`config.mk`:
```
export PLATFORM = ihp-sg13g2
export DESIGN_NAME = debounce_multi
export DESIGN_NICKNAME = d
export VERILOG_FILES = /design/src/rtl/debounce_multi.sv
export SDC_FILE = /design/constraint.sdc
export NUM_CORES = 1
export LEC_CHECK = 0
export BUFFER_PORTS_ARGS = -buffer_cell sg13g2_buf_4
export CAP_MARGIN = 10
export CORE_MARGIN = 20
export CORE_UTILIZATION = 52
export CTS_CLUSTER_SIZE = 6
export DETAILED_ROUTE_END_ITERATION = 8
export MAX_ROUTING_LAYER = Metal4
export PLACE_DENSITY = 0.76
export REMOVE_ABC_BUFFERS = 1
export SETUP_SLACK_MARGIN = 0.02
export SYNTH_ARGS = -nofsm -noshare
export SYNTH_HDL_FRONTEND = slang
export SYNTH_SLANG_ARGS = --single-unit
```
`constraint.sdc`:
```
create_clock -name clock -period 1.1 [get_ports clock]
set_clock_uncertainty 0.1 [all_clocks]
set_input_delay 0.165 -clock clock [delete_from_list [all_inputs] [get_ports clock]]
set_output_delay 0.165 -clock clock [all_outputs]
set_load 0.01 [all_outputs]
```
`src/rtl/debounce_multi.sv`:
```
// Multi-channel key debouncer: sync, prescaled sampling, STABLE_COUNT-tick qualification, rise/fall strobes.
// Latency SYNC_STAGES + STABLE_COUNT ticks, no backpressure; define DEBOUNCE_REPEAT_EN for held-key auto-repeat.
module debounce_multi #(
  parameter int WIDTH         = 4,
  parameter int SYNC_STAGES   = 2,
  parameter int TICK_DIV      = 50000,
  parameter int STABLE_COUNT  = 8,
  parameter int REPEAT_DELAY  = 500,
  parameter int REPEAT_PERIOD = 100
) (
  input  logic             clock,
  input  logic             reset_n,
  input  logic [WIDTH-1:0] inp,
  output logic [WIDTH-1:0] outp,
  output logic [WIDTH-1:0] rise,
  output logic [WIDTH-1:0] fall,
  output logic [WIDTH-1:0] repeat_pulse,
  output logic             sample_tick
);

  localparam int PW = (TICK_DIV > 1) ? $clog2(TICK_DIV) : 1;
  localparam int CW = $clog2(STABLE_COUNT + 1);
  localparam logic [PW-1:0] PRE_LAST = PW'(TICK_DIV - 1);
  localparam logic [CW-1:0] CNT_LAST = CW'(STABLE_COUNT - 1);

  if (SYNC_STAGES < 2 || TICK_DIV < 1 || STABLE_COUNT < 1 ||
      REPEAT_DELAY < 1 || REPEAT_PERIOD < 1) begin : g_bad_cfg
    $error("debounce_multi: invalid parameter set");
  end

  logic [SYNC_STAGES-1:0][WIDTH-1:0] sync_q, sync_d;
  logic [PW-1:0]                     pre_q, pre_d;
  logic                              tick_q, tick_d;
  logic [WIDTH-1:0][CW-1:0]          cnt_q, cnt_d;
  logic [WIDTH-1:0]                  outp_q, outp_d;
  logic [WIDTH-1:0]                  rise_q, rise_d;
  logic [WIDTH-1:0]                  fall_q, fall_d;
  logic [WIDTH-1:0]                  sync_out;

  assign sync_out = sync_q[SYNC_STAGES-1];

  always_comb begin
    sync_d = {sync_q[SYNC_STAGES-2:0], inp};
    pre_d  = (pre_q == PRE_LAST) ? '0 : pre_q + 1'b1;
    // Registered so the tick reads 0 during reset even when TICK_DIV is 1.
    tick_d = (pre_d == PRE_LAST);
  end

  always_comb begin
    cnt_d  = cnt_q;
    outp_d = outp_q;
    rise_d = '0;
    fall_d = '0;
    if (tick_q) begin
      for (int c = 0; c < WIDTH; c++) begin
        if (sync_out[c] != outp_q[c]) begin
          if (cnt_q[c] == CNT_LAST) begin
            outp_d[c] = sync_out[c];
            cnt_d[c]  = '0;
            rise_d[c] = sync_out[c];
            fall_d[c] = ~sync_out[c];
          end else begin
            cnt_d[c] = cnt_q[c] + 1'b1;
          end
        end else begin
          cnt_d[c] = '0;
        end
      end
    end
  end

  always_ff @(posedge clock or negedge reset_n) begin
    if (!reset_n) begin
      sync_q <= '0;
      pre_q  <= '0;
      tick_q <= 1'b0;
      cnt_q  <= '0;
      outp_q <= '0;
      rise_q <= '0;
      fall_q <= '0;
    end else begin
      sync_q <= sync_d;
      pre_q  <= pre_d;
      tick_q <= tick_d;
      cnt_q  <= cnt_d;
      outp_q <= outp_d;
      rise_q <= rise_d;
      fall_q <= fall_d;
    end
  end

  assign outp        = outp_q;
  assign rise        = rise_q;
  assign fall        = fall_q;
  assign sample_tick = tick_q;

`ifdef DEBOUNCE_REPEAT_EN
  localparam int HW = $clog2(REPEAT_DELAY + REPEAT_PERIOD + 1);
  localparam logic [HW-1:0] HOLD_FIRE = HW'(REPEAT_DELAY);
  localparam logic [HW-1:0] HOLD_LAST = HW'(REPEAT_DELAY + REPEAT_PERIOD - 1);

  logic [WIDTH-1:0][HW-1:0] hold_q, hold_d;
  logic [WIDTH-1:0]         rep_q, rep_d;

  // Once past the first fire point the counter cycles over
  // HOLD_FIRE..HOLD_LAST, so it stays bounded however long the key is held.
  always_comb begin
    hold_d = hold_q;
    rep_d  = '0;
    for (int c = 0; c < WIDTH; c++) begin
      if (!outp_d[c] || rise_d[c]) begin
        hold_d[c] = '0;
      end else if (tick_q) begin
        if (hold_q[c] == HOLD_LAST) begin
          hold_d[c] = HOLD_FIRE;
        end else begin
          hold_d[c] = hold_q[c] + 1'b1;
        end
        rep_d[c] = (hold_d[c] == HOLD_FIRE);
      end
    end
  end

  always_ff @(posedge clock or negedge reset_n) begin
    if (!reset_n) begin
      hold_q <= '0;
      rep_q  <= '0;
    end else begin
      hold_q <= hold_d;
      rep_q  <= rep_d;
    end
  end

  assign repeat_pulse = rep_q;
`else
  assign repeat_pulse = '0;
`endif

endmodule

```
==> out/results.txt, run 1 <==
status: finished with violations
failing checks: negative setup slack
first-pass GRT wire length: 9424 um
Mapped Area: 4159 um2
Yosys cell types: 28
slowest stage cell, crit path: dfrbpq_1
max-fanout violation count: 0
hold slack: 40.04 ps
power per cell area: 669.0 nW/um2
largest net degree at the start of global routing: 9
CTS Buffer Depth: 2
CP Data Arrival Time: 1150 ps
clock-pin slew on the worst setup and hold paths: 50 ps
Synth Flop Type: dfrbpq_1
CTS H-tree depth: 3
total wire length: 5690 um
worst rel slew slack: 0.9110
Fin. Hold Viols: 0
Worst setup SP type: flip-flop
initial antenna violation count: 0
GRT Resource Usage Total: 0.07091
fin crit share: 1.034
kind of critical path: reg -> reg
Max-Cap Viols: 0
n_diodes: 0
CTS root buffer: buf_4
FMAX: 879.3 MHz
Clk pwr share: 0.206
Crit Path Max Fanout: 8
number of synthesized register bits: 53
Synth Instances: 212
switching share of power: 0.1254
Die ar.: 16750 um2
Worst Hold Class: in -> async
Worst path max stage delay: 190 ps
Final Wtd Congestion: 0.6011
Seq pwr share: 0.775
Residual DRC: 0
Worst Tran Pin Value: 223.1 ps
DR iter-0 viols: 82
Period minus WS final: 1137 ps
Seq/Total Area, Yosys: 0.6244
FP Rows: 22
Worst setup EP type: flip-flop
Placeable Area: 7385 um2
peak supply drop: 0.004476 V
n_taps: 0
PortBufs: 18
Num CTS Buffers: 9
CP top delay family: simple AND/OR/NAND/NOR gates
Routed Metal2 length: 3185 um
final antenna-violating net count: 0
remaining global-route overflow: 0
sw power: 419.2 uW
floorplan die height: 129.4 um
Final Max Slew Viols: 0
Final WS setup: -37.30 ps
RSZ-0062 raised after global routing: yes
WL Metal3: 2473 um
total I/O pin count: 23
chip width: 129.4 um
# setup viols final: 1
clock latency on the worst-skew pair: 230 ps
Detailed Place HPWL: 4137 um
clock sinks: 53
Util after Layout: 0.6767
number of global-route vias before repair: 1612
vias per cell: 5.440
Pint: 2924 uW
CP required: 1110 ps
CP bufs+invs: 1
Mean Syn Cell Area: 19.62 um2
crit path cell chain: nand4_1 > buf_4 > or3_2 > a22oi_1 > and4_1
vias post-DR: 1534
P_leak: 0.1774 uW
Initial Util: 0.5631
Comb pwr share: 0.019
commonest non-fill, non-tap cell in the layout: dfrbpq_1
Nets: 287
Area Overhead vs Synth: 20.16%
pre-CTS setup slack: -23.46 ps
most frequent cells in the layout: dfrbpq_1, buf_4, buf_1
DR WL Metal4: 31 um
routed len/inst: 20.18 um
1st-pass router iterations: 4
CTS tree: done
Yosys warnings: 1
share of cells above drive strength 1: 0.2057
layer usage:
| metal | global-route usage | part of all wire | vias up |
|---|---|---|---|
| Metal1 | - | - | 885 |
| Metal2 | 0.1252 | 0.56 | 643 |
| Metal3 | 0.08366 | 0.43 | 6 |
| Metal4 | 0 | 0.0054 | 0 |
| Metal5 | - | 0 | - |
flip-flops by register name, indices dropped and copies added (netlist names):
name and cells:
cnt_q 16, pre_q 16, fall 4, outp 4, rise 4, sync_d 4, sync_out 4, sample_tick 1
layout make-up:
cell class	instances	area, um2
Tie cell	4	29.03
Clock buffer	9	130.6
Clock inverter	3	16.33
Multi-Input combinational cell	134	1457
Fill cell	345	2388
Inverter	15	81.65
Sequential cell	53	2604
Timing Repair Buffer	64	678.6
stage by stage:
stage / setup TNS, ps / cell area (um2) / power (uW) / cells
after floorplan: -2451 / 4106 / 2638 / 206
after global placement: -4.178 / 4632 / 2679 / 256
after detailed placement: -23.46 / 4632 / 2680 / 256
after CTS: -25.98 / 4870 / 3374 / 274
after global routing: -345.5 / 4997 / 3450 / 282
final: -37.30 / 4997 / 3343 / 282
logic make-up after synthesis:
group	Yosys count	synth area share
other cells	1	0.001745
simple gates	85	0.1981
compound gates	29	0.06500
mux	4	0.01745
flops	53	0.6244
xor+xnor	16	0.05585
buf+inv	24	0.03752
synthesized netlist by cell type (all sizes together) (2+ instances only):
library cell	count	area, um2
nand4	4	43.55
o21ai	26	235.9
nor3	13	117.9
nand2	13	94.35
nand2b	21	190.5
buf	9	74.39
nand3	2	18.14
inv	15	81.65
mux2	4	72.58
nor2	4	29.03
nand3b	6	76.20
and2	12	108.9
xnor2	14	203.2
xor2	2	29.03
nor4	5	76.20
dfrbpq	53	2596
or4	2	30.84
worst register-to-register path, stage by stage (launching register included):
cell and delay [ps]:
dfrbpq_1 190, nand4_1 140, buf_4 130, or3_2 170, a22oi_1 120, and4_1 180
worst paths after layout:
check                               startpoint               endpoint  slack, ps  cells after the start
max                         pre_q[3]$_DFF_PN0_  sample_tick$_DFF_PN0_        -40                      5
min                                    reset_n    sync_d[6]$_DFF_PN0_         40                      1
max reg2reg                 pre_q[3]$_DFF_PN0_  sample_tick$_DFF_PN0_        -40                      5
min reg2reg                sync_d[7]$_DFF_PN0_  sync_out[3]$_DFF_PN0_        100                      0
max in group asynchronous              reset_n      fall[3]$_DFF_PN0_        530                      3
min in group clock         sync_d[7]$_DFF_PN0_  sync_out[3]$_DFF_PN0_        100                      0
repair_timing:
| action | 4_1_cts | 5_1_grt |
|---|---|---|
| endpoints found under the hold margin | 4 | 0 |
| resized for setup | 3 | 16 |
| setup endpoints to repair | 9 | 13 |
| pin swaps | 4 | 18 |
| setup buffers | 2 | 9 |
| hold buffers | 4 | 0 |
power by group through the flow:
stage / registers [uW] / logic, uW / clock network, uW
global route: 2590 / 68.8 / 794
detailed placement: 2630 / 54.3 / 0
floorplan: 2630 / 11.8 / 0
CTS: 2590 / 63.4 / 720
global placement: 2630 / 54.0 / 0
finish: 2590 / 62.9 / 688
(Power assumes the default switching activity.)
==> run 2: changes to the inputs <==
--- a/config.mk
+++ b/config.mk
@@ -9,8 +9,10 @@
 export CAP_MARGIN = 10
 export CORE_MARGIN = 20
 export CORE_UTILIZATION = 52
+export CTS_CLUSTER_DIAMETER = 100
 export CTS_CLUSTER_SIZE = 6
 export DETAILED_ROUTE_END_ITERATION = 8
+export GPL_TIMING_DRIVEN = 0
 export MAX_ROUTING_LAYER = Metal4
 export PLACE_DENSITY = 0.76
 export REMOVE_ABC_BUFFERS = 1
==> run 2 against run 1 <==
Highest routed layer unchanged. Non-clock buffer count is 5 lower. Maximum frequency is 4.2% lower. The flow still finishes with violations (negative setup slack). Critical path depth is 1 lower.
==> out/results.txt, run 2 (synthesis results as in run 1) <==
vias per cell: 5.679
fin crit share: 1.079
CTS H-tree depth: 3
Nets: 282
power per cell area: 678.9 nW/um2
Num CTS Buffers: 9
final antenna-violating net count: 0
Worst setup SP type: flip-flop
routed len/inst: 21.86 um
max-fanout violation count: 0
largest net degree at the start of global routing: 9
Pint: 2923 uW
sw power: 433.4 uW
total I/O pin count: 23
Residual DRC: 0
Worst setup EP type: flip-flop
grt Metal4 use: 0.0005705
clock latency on the worst-skew pair: 230 ps
Final WS setup: -86.83 ps
n_taps: 0
FP Rows: 22
remaining global-route overflow: 0
Die ar.: 16750 um2
CP required: 1110 ps
GRT Max-Usage Layer: Metal2
GRT Resource Usage Total: 0.07247
hold slack: 97.24 ps
commonest non-fill, non-tap cell in the layout: dfrbpq_1
n_diodes: 0
most frequent cells in the layout: dfrbpq_1, buf_4, o21ai_1, buf_1, nand2b_1
Final Wtd Congestion: 0.6020
CTS root buffer: buf_4
first-pass GRT wire length: 9475 um
chip width: 129.4 um
Worst Hold Class: reg -> reg
Initial Util: 0.5631
total wire length: 6056 um
failing checks: negative setup slack
FMAX: 842.6 MHz
RSZ-0062 raised after global routing: yes
Max-Cap Viols: 0
post-route insts no fill: 277
Crit Path Max Fanout: 5
Metal3 usage: 0.08038
Fin Setup TNS: -226.0 ps
initial antenna violation count: 0
P_leak: 0.1821 uW
Metal2 GRT Util: 0.1341
Fin. Hold Viols: 0
status: finished with violations
Detailed Place HPWL: 4005 um
CTS Buffer Depth: 2
DR iter-0 viols: 74
clock sinks: 53
# setup viols final: 8
vias post-DR: 1573
fill count: 349
CP Data Arrival Time: 1200 ps
Area Overhead vs Synth: 18.89%
Clk pwr share: 0.209
Period minus WS final: 1187 ps
PortBufs: 18
CTS tree: done
Final Max Slew Viols: 0
switching share of power: 0.1291
number of global-route vias before repair: 1586
Seq pwr share: 0.773
Comb pwr share: 0.019
placed cells: 238
1st-pass router iterations: 4
floorplan die height: 129.4 um
Placeable Area: 7385 um2
biggest regs: cnt_q (16), pre_q (16)
clock-pin slew on the worst setup and hold paths: 50 ps
worst rel slew slack: 0.9064
Util after Layout: 0.6695
kind of critical path: reg -> reg
Worst Tran Pin Value: 234.8 ps
peak supply drop: 0.005336 V
share of cells above drive strength 1: 0.2130
-- run 2: critical path, cell delays in order (launching register included) --
cell and delay (ps):
dfrbpq_1 250, nand4_1 200, or4_2 280, o21ai_1 60, and4_1 170
-- run 2: layout make-up --
cell class,count,area [um2],share of cell area
flip-flops and latches,53,2615,0.5288
repair buffers,59,626.0,0.1266
multi-input cells,134,1446,0.2925
inverters,15,81.65,0.01651
clock inverters,3,16.33,0.003303
clock buffers,9,130.6,0.02642
tie cells,4,29.03,0.005872
-- run 2: worst paths after layout --
kind | slack (ps) | cells after the start | end | from
max in group asynchronous | 180 | 4 | pre_q[3]$_DFF_PN0_ | reset_n
max reg2reg | -90 | 4 | sample_tick$_DFF_PN0_ | pre_q[9]$_DFF_PN0_
min in group asynchronous | 190 | 2 | rise[3]$_DFF_PN0_ | reset_n
min reg2reg | 100 | 0 | sync_out[2]$_DFF_PN0_ | sync_d[6]$_DFF_PN0_
max | -90 | 4 | sample_tick$_DFF_PN0_ | pre_q[9]$_DFF_PN0_
min | 100 | 0 | sync_out[2]$_DFF_PN0_ | sync_d[6]$_DFF_PN0_
-- run 2: power groups by stage --
| stage | clock network [uW] | logic, uW | registers (uW) |
|---|---|---|---|
| 2_1_floorplan | 0 | 11.8 | 2630 |
| 3_3_place_gp | 0 | 45.4 | 2620 |
| 3_5_place_dp | 0 | 53.6 | 2630 |
| 4_1_cts | 718 | 62.6 | 2590 |
| 5_1_grt | 800 | 68.1 | 2590 |
| 6_report | 701 | 62.3 | 2590 |
-- run 2: per-stage QoR --
| step | setup slack, ps | cell area, um2 | power, uW |
|---|---|---|---|
| finish | -86.83 | 4944 | 3357 |
| global route | -134.1 | 4944 | 3457 |
| CTS | -51.90 | 4893 | 3373 |
| detailed placement | -317.3 | 4469 | 2679 |
| global placement | -555.2 | 4367 | 2670 |
| floorplan | -319.5 | 4106 | 2638 |
-- run 2: what timing repair did --
item	4_1_cts	5_1_grt
resized for setup	15	10
pin swaps	8	8
hold buffers	4	0
setup buffers	20	3
cloned	0	0
endpoints found under the hold margin	4	0
endpoints found under the setup margin	14	16
-- run 2: per-layer routing --
layer	part of all wire	vias up	wire length, um
Metal5	0	-	0
Metal3	0.40	12	2407
Metal1	-	886	-
Metal2	0.59	675	3596
Metal4	0.0086	0	52
